==> src/rtl/rx_cmd_sequencer.sv <==
// rx_cmd_sequencer: assembles SYNC/CMD/ARG_H/ARG_L/CHK frames from the
// UART byte stream and hands good commands to the consumer via valid/ack.
module rx_cmd_sequencer #(
  parameter logic [7:0] SYNC_BYTE      = 8'hAA,
  parameter int         TIMEOUT_CYCLES = 1000000,
  parameter int         TIMEOUT_W      = 20
) (
  input  logic        Clock,
  input  logic        Reset_n,
  input  logic [7:0]  RxData,
  input  logic        RxValid,
  input  logic        CmdAck,
  input  logic        ClearErrors,
  output logic        CmdValid,
  output logic [7:0]  CmdCode,
  output logic [15:0] CmdArg,
  output logic        Busy,
  output logic [7:0]  ChkErrCount,
  output logic [7:0]  TimeoutCount,
  output logic [7:0]  DropCount
);

  typedef enum logic [2:0] {
    S_IDLE,
    S_CMD,
    S_ARGH,
    S_ARGL,
    S_CHK,
    S_HOLD
  } state_t;

  localparam logic [TIMEOUT_W-1:0] TMO_LAST =
    TIMEOUT_W'(TIMEOUT_CYCLES - 1);

  state_t               r_state;
  state_t               w_next;
  logic [TIMEOUT_W-1:0] r_tmo;
  logic [7:0]           r_cmd;
  logic [7:0]           r_argh;
  logic [7:0]           r_argl;
  logic                 r_valid;
  logic [7:0]           r_code;
  logic [15:0]          r_arg;
  logic [7:0]           r_chk_cnt;
  logic [7:0]           r_tmo_cnt;
  logic [7:0]           r_drop_cnt;

  logic                 w_in_frame;
  logic                 w_tmo_hit;
  logic                 w_tmo_evt;
  logic                 w_chk_err;
  logic                 w_drop;
  logic                 w_load;
  logic [7:0]           w_sum;

  assign w_sum     = r_cmd ^ r_argh ^ r_argl;
  assign w_tmo_hit = w_in_frame && (r_tmo == TMO_LAST) && !RxValid;

  function automatic logic [7:0] sat_inc(
    input logic [7:0] v,
    input logic       e
  );
    return (e && v != 8'hFF) ? v + 8'd1 : v;
  endfunction

  // next-state decode plus one-cycle event flags
  always_comb begin
    w_next     = r_state;
    w_in_frame = 1'b0;
    w_tmo_evt  = 1'b0;
    w_chk_err  = 1'b0;
    w_drop     = 1'b0;
    w_load     = 1'b0;
    unique case (r_state)
      S_IDLE: begin
        if (RxValid && RxData == SYNC_BYTE)
          w_next = S_CMD;
      end
      S_CMD, S_ARGH, S_ARGL: begin
        w_in_frame = 1'b1;
        if (RxValid) begin
          unique case (r_state)
            S_CMD:   w_next = S_ARGH;
            S_ARGH:  w_next = S_ARGL;
            default: w_next = S_CHK;
          endcase
        end else if (r_tmo == TMO_LAST) begin
          w_next    = S_IDLE;
          w_tmo_evt = 1'b1;
        end
      end
      S_CHK: begin
        w_in_frame = 1'b1;
        if (RxValid) begin
          if (RxData == w_sum) begin
            w_load = 1'b1;
            w_next = S_HOLD;
          end else begin
            w_chk_err = 1'b1;
            w_next    = S_IDLE;
          end
        end else if (r_tmo == TMO_LAST) begin
          w_next    = S_IDLE;
          w_tmo_evt = 1'b1;
        end
      end
      S_HOLD: begin
        w_drop = RxValid;
        if (CmdAck)
          w_next = S_IDLE;
      end
      default: w_next = S_IDLE;
    endcase
  end

  // state register
  always_ff @(posedge Clock or negedge Reset_n) begin
    if (!Reset_n) r_state <= S_IDLE;
    else          r_state <= w_next;
  end

  // inter-byte timer, idle-counting only while inside a frame
  always_ff @(posedge Clock or negedge Reset_n) begin
    if (!Reset_n)
      r_tmo <= '0;
    else if (w_in_frame && !RxValid && !w_tmo_hit)
      r_tmo <= r_tmo + TIMEOUT_W'(1);
    else
      r_tmo <= '0;
  end

  // shadow registers for the frame being assembled
  always_ff @(posedge Clock or negedge Reset_n) begin
    if (!Reset_n) begin
      r_cmd  <= '0;
      r_argh <= '0;
      r_argl <= '0;
    end else if (RxValid) begin
      if (r_state == S_CMD)  r_cmd  <= RxData;
      if (r_state == S_ARGH) r_argh <= RxData;
      if (r_state == S_ARGL) r_argl <= RxData;
    end
  end

  // presented command; code/arg persist until the next good frame
  always_ff @(posedge Clock or negedge Reset_n) begin
    if (!Reset_n) begin
      r_valid <= 1'b0;
      r_code  <= '0;
      r_arg   <= '0;
    end else begin
      r_valid <= (w_next == S_HOLD);
      if (w_load) begin
        r_code <= r_cmd;
        r_arg  <= {r_argh, r_argl};
      end
    end
  end

  // saturating diagnostics counters, clear beats increment
  always_ff @(posedge Clock or negedge Reset_n) begin
    if (!Reset_n) begin
      r_chk_cnt  <= '0;
      r_tmo_cnt  <= '0;
      r_drop_cnt <= '0;
    end else if (ClearErrors) begin
      r_chk_cnt  <= '0;
      r_tmo_cnt  <= '0;
      r_drop_cnt <= '0;
    end else begin
      r_chk_cnt  <= sat_inc(r_chk_cnt, w_chk_err);
      r_tmo_cnt  <= sat_inc(r_tmo_cnt, w_tmo_evt);
      r_drop_cnt <= sat_inc(r_drop_cnt, w_drop);
    end
  end

  assign CmdValid     = r_valid;
  assign CmdCode      = r_code;
  assign CmdArg       = r_arg;
  assign Busy         = (r_state != S_IDLE);
  assign ChkErrCount  = r_chk_cnt;
  assign TimeoutCount = r_tmo_cnt;
  assign DropCount    = r_drop_cnt;

endmodule

==> config.mk <==
export PLATFORM = asap7
export DESIGN_NAME = rx_cmd_sequencer
export DESIGN_NICKNAME = d
export VERILOG_FILES = /design/src/rtl/rx_cmd_sequencer.sv
export SDC_FILE = /design/constraint.sdc
export NUM_CORES = 1
export LEC_CHECK = 0
export BUFFER_PORTS_ARGS = -buffer_cell BUFx4_ASAP7_75t_R
export CAP_MARGIN = 20
export CORE_MARGIN = 1
export CORE_UTILIZATION = 45
export CORNER = BC
export CTS_BUF_LIST = BUFx4_ASAP7_75t_R
export CTS_CLUSTER_DIAMETER = 15
export DETAILED_ROUTE_END_ITERATION = 7
export PLACE_DENSITY = 0.66
export SYNTH_ARGS = -nofsm -noshare
export SYNTH_HDL_FRONTEND = slang
export SYNTH_SLANG_ARGS = --single-unit
==> constraint.sdc <==
# times in ps, capacitances in fF
create_clock -name Clock -period 340 [get_ports Clock]
set_clock_uncertainty 15 [all_clocks]
set_input_delay 51 -clock Clock [delete_from_list [all_inputs] [get_ports Clock]]
set_output_delay 51 -clock Clock [all_outputs]
set_load 0.5 [all_outputs]
==> metrics, run 1 <==
IR Drop Worst-Case VDD 3773 uV; vias in the first global route 4370; fin util 54.09%; Die ar. 211.9 sq um; CTS tree done; # setup viols final 0; Worst Setup SP r_tmo[0]$_DFF_PN0_; P_sw ~420 uW; PortBufs 62; area delta synth->final 18.64%; initial DRC count 112; Logic pwr share 39.4%; Tcrit/Tclk final 83.43%; Ys Warns 1; CTS clk-pin slew, worst paths 21 ps; Die Span Y 14.56 um; synthesized cell area 70.95 sq um; Die Wd 14.56 um; run status completed; initial core utilization 45.60%; wire per inst 1.708 um; Max Slew Vio Count 0; flops & latches, synth 96; num rows between 40 and 50; CP Capture Type flip-flop; GPL Wtd Cong 0.5540; DRC violations left 0; TritonRoute pass-1 iters 4; Max FO, Critical Path 8; Global Route Usage Sum 7.408%; largest net degree at the start of global routing 97; total CTS buffers 9; worst hold margin 6.615 ps; Max clock buf depth 2; root buf cell BUFx4; layout filler cell count 859; startpoint types flip-flop; share of cells above drive strength 1 25.20%; H-tree depth 3; switch share 35.42%; DR vias/cell between 6 and 7; Gate Count Post-Synth 478; Fin. Hold Viols 0; Synth cell types 30; Core Region about 160 sq um; I/O pin count 63; Clock power frac 19.1%; clock latency on the worst-skew pair just under 50 ps; Final ANT Viol Nets 0; post-CTS setup buffers 0; via count around 4600; ANT cells 0; Largest Register r_tmo; Pint 766.1 uW; setup tns final 0 ps; clock sink count 96; GRT overflow 0; Setup CP Type flip-flop to flip-flop; Slew headroom 43.69%; RSZ-0062 raised after global routing no; Worst Max-Slew Pin Slew 180.2 ps; sequential share of power 41.5%; max cap viols 0; max FFs per register 20; Post-DP HPWL 884.9 um; PD cells 14100 nW/um^2; flop-to-flop setup slack 56 ps; Avg Cell Area, Syn 0.1484 sq um; Hold Crit Class input pin to flip-flop; worst hold start RxData[3]; Worst EP required 361 ps; register area share after synthesis 51.29%; minimum clock period 283.7 ps; Worst EP arrival 305 ps; Final #Nets about 640; reg2reg start r_tmo[0]$_DFF_PN0_; first-pass GRT wire length ~2000 um; Max Freq approximately 3500 MHz; drt total wl between 1000 and 1500 um; Leak 42.61 nW
power groups by stage:
stage          registers (mW)  logic [mW]  clock network, mW
3_5_place_dp            0.503       0.466                  0
6_report                0.493       0.467              0.226
5_1_grt                 0.499       0.487              0.243
3_3_place_gp            0.501       0.463                  0
2_1_floorplan           0.478       0.431                  0
4_1_cts                 0.493       0.468              0.231
cells by family (layout without fill, tap and decap cells):
group | Yosys count | in the layout | share of synthesized area [%]
xor gates and xnor gates | 33 | 33 | 7.480
and+or+nand+nor | 184 | 184 | 23.86
AOI/OAI and AO/OA | 80 | 80 | 11.20
DFF | 96 | 96 | 51.29
buffers and inverters | 84 | 142 | 6.104
other | 1 | 96 | 0.06165
per-stage QoR:
| step | instances | worst slack, ps | power, mW | area (sq um) |
|---|---|---|---|---|
| 6_report | 723 | 56.35 | 1.186 | 84.17 |
| 5_1_grt | 723 | 48.95 | 1.229 | 84.17 |
| 4_1_cts | 723 | 56.72 | 1.192 | 84.17 |
| 3_5_place_dp | 706 | 60.82 | 0.9685 | 82.64 |
| 3_3_place_gp | 706 | 64.30 | 0.9633 | 82.64 |
| 2_1_floorplan | 573 | 72.91 | 0.9091 | 75.10 |
area by class of cell:
class | count | area (sq um) | area share (%)
clock inverters | 6 | 0.4374 | 0.5197
well taps | 92 | 2.683 | 3.187
multi-input cells | 297 | 30.18 | 35.86
tie cells | 96 | 4.199 | 4.989
flip-flops and latches | 96 | 36.39 | 43.24
inverters | 62 | 2.712 | 3.222
repair buffers | 64 | 6.546 | 7.778
clock buffers | 10 | 1.021 | 1.213
timing repair:
action | in CTS | in global routing
hold endpoints to repair | 2 | 0
resized for setup | 0 | 0
hold buffers | 1 | 0
metal layers:
layer	vias to the layer above	wire, um	GRT usage, %	share of wire (%)
M1	1765	-	-	-
M3	200	583	13.97	47
M4	70	83	2.047	6.7
M5	0	60	3.387	4.9
M7	-	0	0	0
M2	2607	507	17.10	41
M6	0	0	0	0
cells in the mapped netlist, drive strengths merged:
library cell   n  area share, %
DFFASRHQN     96             51
INV           62            3.8
NAND2         49            6.0
AND3          41            5.1
AO21          36            4.4
NOR2          33            4.1
OA21          27            3.9
BUF           22            2.3
XNOR2         20            4.5
OR3           15            2.0
XOR2          13            2.9
AND4          12            1.7
OR4           11            1.6
AND2           8            1.1
OAI21          7            1.2
AOI21          6           0.99
OR2            6           0.82
OR5            6           0.99
AND5           3           0.49
OA211          2           0.33
AO32           1           0.16
AOI211         1           0.25
TIEHI          1          0.062
critical path: stages (launching register included):
cell	delay [ps]
DFFASRHQNx1	56
OR5x1	55
OR4x2	43
OR5x1	44
OR3x1	29
XNOR2x1	11
AND2x4	15
cell usage in the layout, fill, tap and decap left out, types with 2 or more instances in the layout:
master / count
INVx3: 3
XOR2x2: 13
OR2x2: 4
OR3x4: 2
TIEHIx1: 96
OR5x1: 6
BUFx4: 72
AND5x1: 3
AO21x1: 36
INVx1: 62
OA21x2: 27
AND4x1: 12
NOR2x1: 33
AOI21x1: 6
XNOR2x2: 19
OR3x1: 12
AND2x2: 7
NAND2x1: 49
OR2x4: 2
INVx2: 2
AND3x1: 41
OAI21x1: 7
OA211x2: 2
OR4x1: 10
DFFASRHQNx1: 96
final timing paths:
| check | endpoint | cells after the start |
|---|---|---|
| setup / recovery | r_tmo[19]$_DFF_PN0_ | 6 |
| hold / removal | r_argl[3]$_DFFE_PN0P_ | 2 |
| setup reg to reg | r_tmo[19]$_DFF_PN0_ | 6 |
| hold reg to reg | DropCount[6]$_DFFE_PN0P_ | 1 |
| max in group asynchronous | r_tmo[13]$_DFF_PN0_ | 1 |
| min in group asynchronous | CmdArg[8]$_DFFE_PN0P_ | 1 |
(Power assumes the default switching activity.)
==> inputs of run 2 (changes only) <==
- ABC_AREA: not set -> 1
- PLACE_DENSITY: 0.66 -> 0.65
- clock period: 340 -> 270 ps (I/O delays scaled with it)
==> run 2 against run 1 <==
Count of clock-buffer cells in the layout is 1 higher; area after synthesis up 14%; design area rose by 13%; register-to-register slack got worse by 31 ps; wire length rose by 14%; final cell count up 19%; critical endpoint is now CmdArg[2]$_DFFE_PN0P_; clock power increased by 30%; sequential share of layout area is 5.1 points lower; critical path type unchanged; critical path depth increased by 2; via count is 12% higher; combinational power decreased by 73%.
==> metrics, run 2 <==
GRT overflow 0 (unchanged); Clock power frac 36.1% (was 19.1%); DRC violations left 0 (unchanged); M4 WL 83 um (unchanged); Final Non-Filler Cells 858 (was 723); Top Metal Used M5 (unchanged); P_sw 263.4 uW (was 420.2 uW); Max Slew Vio Count 0 (unchanged); num rows 49 (was 46); Slew headroom 65.48% (was 43.69%); Critical-path top delay cell DFFASRHQNx1 (unchanged); Global Route Usage Sum 7.439% (was 7.408%); switch share 32.31% (was 35.42%); XOR/XNOR share of the synthesized area 8.222% (was 7.480%); compound-gate portion of the synthesized area 11.20% (about the same); first-pass GRT wire length 2344 um (was 2043 um); vias in the first global route 5020 (was 4370); GPL Wtd Cong 0.5338 (was 0.5540); setup tns final 0 ps (unchanged); Worst Max-Slew Pin Slew 110.5 ps (was 180.2 ps); Largest Register r_tmo (unchanged); Worst EP arrival 267 ps (was 305 ps); Max clock buf depth 2 (unchanged); drt total wl 1404 um (was 1235 um); via count 5200 (was 4642); synthesized cell area 80.69 sq um (was 70.95 sq um); area delta synth->final 18.34% (was 18.64%); Post-DP HPWL 1046 um (was 884.9 um); Async SR Flop Fraction 100.0% (unchanged); Setup CP Type flip-flop to flip-flop (unchanged); minimum clock period 244.5 ps (was 283.7 ps); # setup viols final 0 (unchanged); crit path buf inv count 1 (was 0); max cap viols 0 (unchanged); H-tree depth 3 (unchanged); Fin. Hold Viols 0 (unchanged); max FFs per register 20 (unchanged); CP delay by family, top simple AND/OR/NAND/NOR gates (unchanged); adder-cell share of the synthesized area 0% (unchanged); Pint 551.7 uW (was 766.1 uW); CP Cell Sequence XOR2x1 -> XOR2x2 -> NOR2x1 -> NAND2x2 -> NOR3x2 -> BUFx3 -> NOR2x1 -> AO21x1 (was OR5x1 -> OR4x2 -> OR5x1 -> OR3x1 -> XNOR2x1 -> AND2x4); IR Drop Worst-Case VDD 2475 uV (was 3773 uV); largest family of logic cells by synthesized area simple AND/OR/NAND/NOR gates (unchanged); critical path depth 8 (was 6); CP Capture Type flip-flop (unchanged); commonest cells after routing, fill and taps aside 111 x INVx1, 96 x DFFASRHQNx1, 96 x TIEHIx1 (was 96 x DFFASRHQNx1, 96 x TIEHIx1, 72 x BUFx4); clock sink count 96 (unchanged); Worst EP required 293 ps (was 361 ps); post-synthesis simple-gate area fraction 27.03% (was 23.86%); Post-synth top cells 111 x INVx1, 96 x DFFASRHQNx1, 79 x NOR2x1 (was 96 x DFFASRHQNx1, 62 x INVx1, 49 x NAND2x1); Gate Count Post-Synth 584 (was 478); DR vias/cell 6.061 (was 6.420); RSZ-0062 raised after global routing no (unchanged); Max Freq 4090 MHz (was 3525 MHz); PortBufs 62 (unchanged); startpoint types flip-flop (unchanged); most common cell in the netlist INVx1 (was DFFASRHQNx1); Hold Crit Class input pin to async pin (was input pin to flip-flop); initial core utilization 45.72% (was 45.60%); flops & latches, synth 96 (unchanged); Synth cell types 34 (was 30); TritonRoute pass-1 iters 4 (unchanged); Core Region 176.5 sq um (was 155.6 sq um); most frequent CP cell NOR2x1 (was OR5x1); largest net degree at the start of global routing 63 (was 97); total CTS buffers 9 (unchanged); Max FO, Critical Path 14 (was 8); Synth area leader DFFASRHQNx1 (unchanged); placed insts 831 (was 706); ANT cells 0 (unchanged); wire per inst 1.636 um (was 1.708 um); Die Span Y 15.39 um (was 14.56 um); Tcrit/Tclk final 90.55% (was 83.43%); Avg Cell Area, Syn 0.1382 sq um (was 0.1484 sq um); root buf cell BUFx4 (unchanged); Logic pwr share 15.6% (was 39.4%); clock latency on the worst-skew pair 50 ps (about the same); M3 WL 711 um (was 583 um); # resized after CTS 0 (unchanged); share of cells above drive strength 1 23.82% (was 25.20%); run status completed (unchanged); PD cells 8538 nW/um^2 (was 14100 nW/um^2); WL M2 558 um (was 507 um); Leak 54.13 nW (was 42.61 nW); Area contributors post-synth DFFASRHQNx1 45%, NOR2x1 8.6%, NAND2x1 7.3% (was DFFASRHQNx1 51%, NAND2x1 6.0%, AND3x1 5.1%); R2R cell count 8 (was 6); Final #Nets 768 (was 639); Ys Warns 1 (unchanged); CTS tree done (unchanged); Die Wd 15.39 um (was 14.56 um); CTS clk-pin slew, worst paths 22 ps (was 21 ps); initial DRC count 90 (was 112); I/O pin count 63 (unchanged); commonest non-fill, non-tap cell in the layout INVx1; commonest register cell after synthesis DFFASRHQNx1 (unchanged); Synth top area share 45.10% (was 51.29%); sequential share of power 48.3% (was 41.5%); Final ANT Viol Nets 0 (unchanged); Die ar. 236.9 sq um (was 211.9 sq um); max incr delay on CP 55 ps (was 56 ps); register area share after synthesis 45.10% (was 51.29%)
==> run 2: changes by cell type in the layout (fill, tap and decap cells not counted), moves of 9 or more <==
cell,previous run,this run
XOR2x2,13,26
OA21x2,27,7
NAND2x1,49,67
AO21x2,0,11
AND4x1,12,2
NAND3x1,0,9
BUFx2,1,11
OR3x1,12,0
AOI21x1,6,15
INVx1,62,111
NOR2x1,33,79
==> run 2: cell families (layout without fill, tap and decap cells) <==
| logic type | count (synthesis) | in the layout |
|---|---|---|
| simple gates | 224 | 224 |
| flops | 96 | 96 |
| other cells | 1 | 96 |
| xor+xnor | 41 | 41 |
| compound gates | 90 | 90 |
| buf+inv | 132 | 213 |
==> run 2: power groups by stage <==
stage / logic (mW) / clock network, mW / registers (mW)
2_1_floorplan: 0.0941 / 0 / 0.405
3_3_place_gp: 0.123 / 0 / 0.406
3_5_place_dp: 0.124 / 0 / 0.406
4_1_cts: 0.128 / 0.299 / 0.394
5_1_grt: 0.134 / 0.313 / 0.394
6_report: 0.127 / 0.294 / 0.394
==> run 2: metrics by stage <==
stage	hold WS (ps)	setup slack (ps)	area (sq um)	total power, mW	util, %
after floorplan	8.597	52.82	84.84	0.4990	-
after global placement	24.50	25.60	93.17	0.5290	52.80
after detailed placement	25.13	22.30	93.17	0.5298	52.80
after CTS	5.856	25.41	95.48	0.8202	54.11
after global routing	4.652	18.29	95.48	0.8417	54.11
final	7.069	25.50	95.48	0.8152	54.11
==> run 2: routing by layer <==
metal / global-route usage [%] / vias up
M1: - / 2021
M2: 17.22 / 2902
M3: 14.80 / 219
M4: 1.761 / 58
M5: 2.677 / 0
M6: 0 / 0
M7: 0 / -
==> run 2: worst reg2reg max path: stages (launching register included) <==
cell and delay [ps]:
DFFASRHQNx1 55, XOR2x1 26, XOR2x2 28, NOR2x1 12
NAND2x2 14, NOR3x2 24, BUFx3 32, NOR2x1 13
AO21x1 13
==> run 2: path summary, 6_finish.rpt <==
kind | slack [ps] | from | endpoint
max in group asynchronous | 194 | Reset_n | r_cmd[6]$_DFFE_PN0P_
worst min-delay path | 7 | Reset_n | CmdArg[7]$_DFFE_PN0P_
worst max register to register | 26 | r_argh[3]$_DFFE_PN0P_ | CmdArg[2]$_DFFE_PN0P_
min in group Clock | 7 | RxData[2] | r_cmd[2]$_DFFE_PN0P_
worst min register to register | 25 | DropCount[7]$_DFFE_PN0P_ | DropCount[7]$_DFFE_PN0P_
worst max-delay path | 26 | r_argh[3]$_DFFE_PN0P_ | CmdArg[2]$_DFFE_PN0P_
==> run 2: area by class of cell <==
| type | instances | area [sq um] |
|---|---|---|
| sequential | 96 | 36.39 |
| inverter | 118 | 5.263 |
| multi-input combinational | 355 | 37.49 |
| clock buffer | 11 | 1.123 |
| clock inverter | 5 | 0.3937 |
| tap | 98 | 2.858 |
| timing repair buffer | 79 | 7.771 |
| fill | 941 | 80.98 |
| tie | 96 | 4.199 |
==> run 2: timing repair <==
action,4_1_cts,5_1_grt
setup buffers,0,0
hold buffers,11,0
hold endpoints to repair,64,0
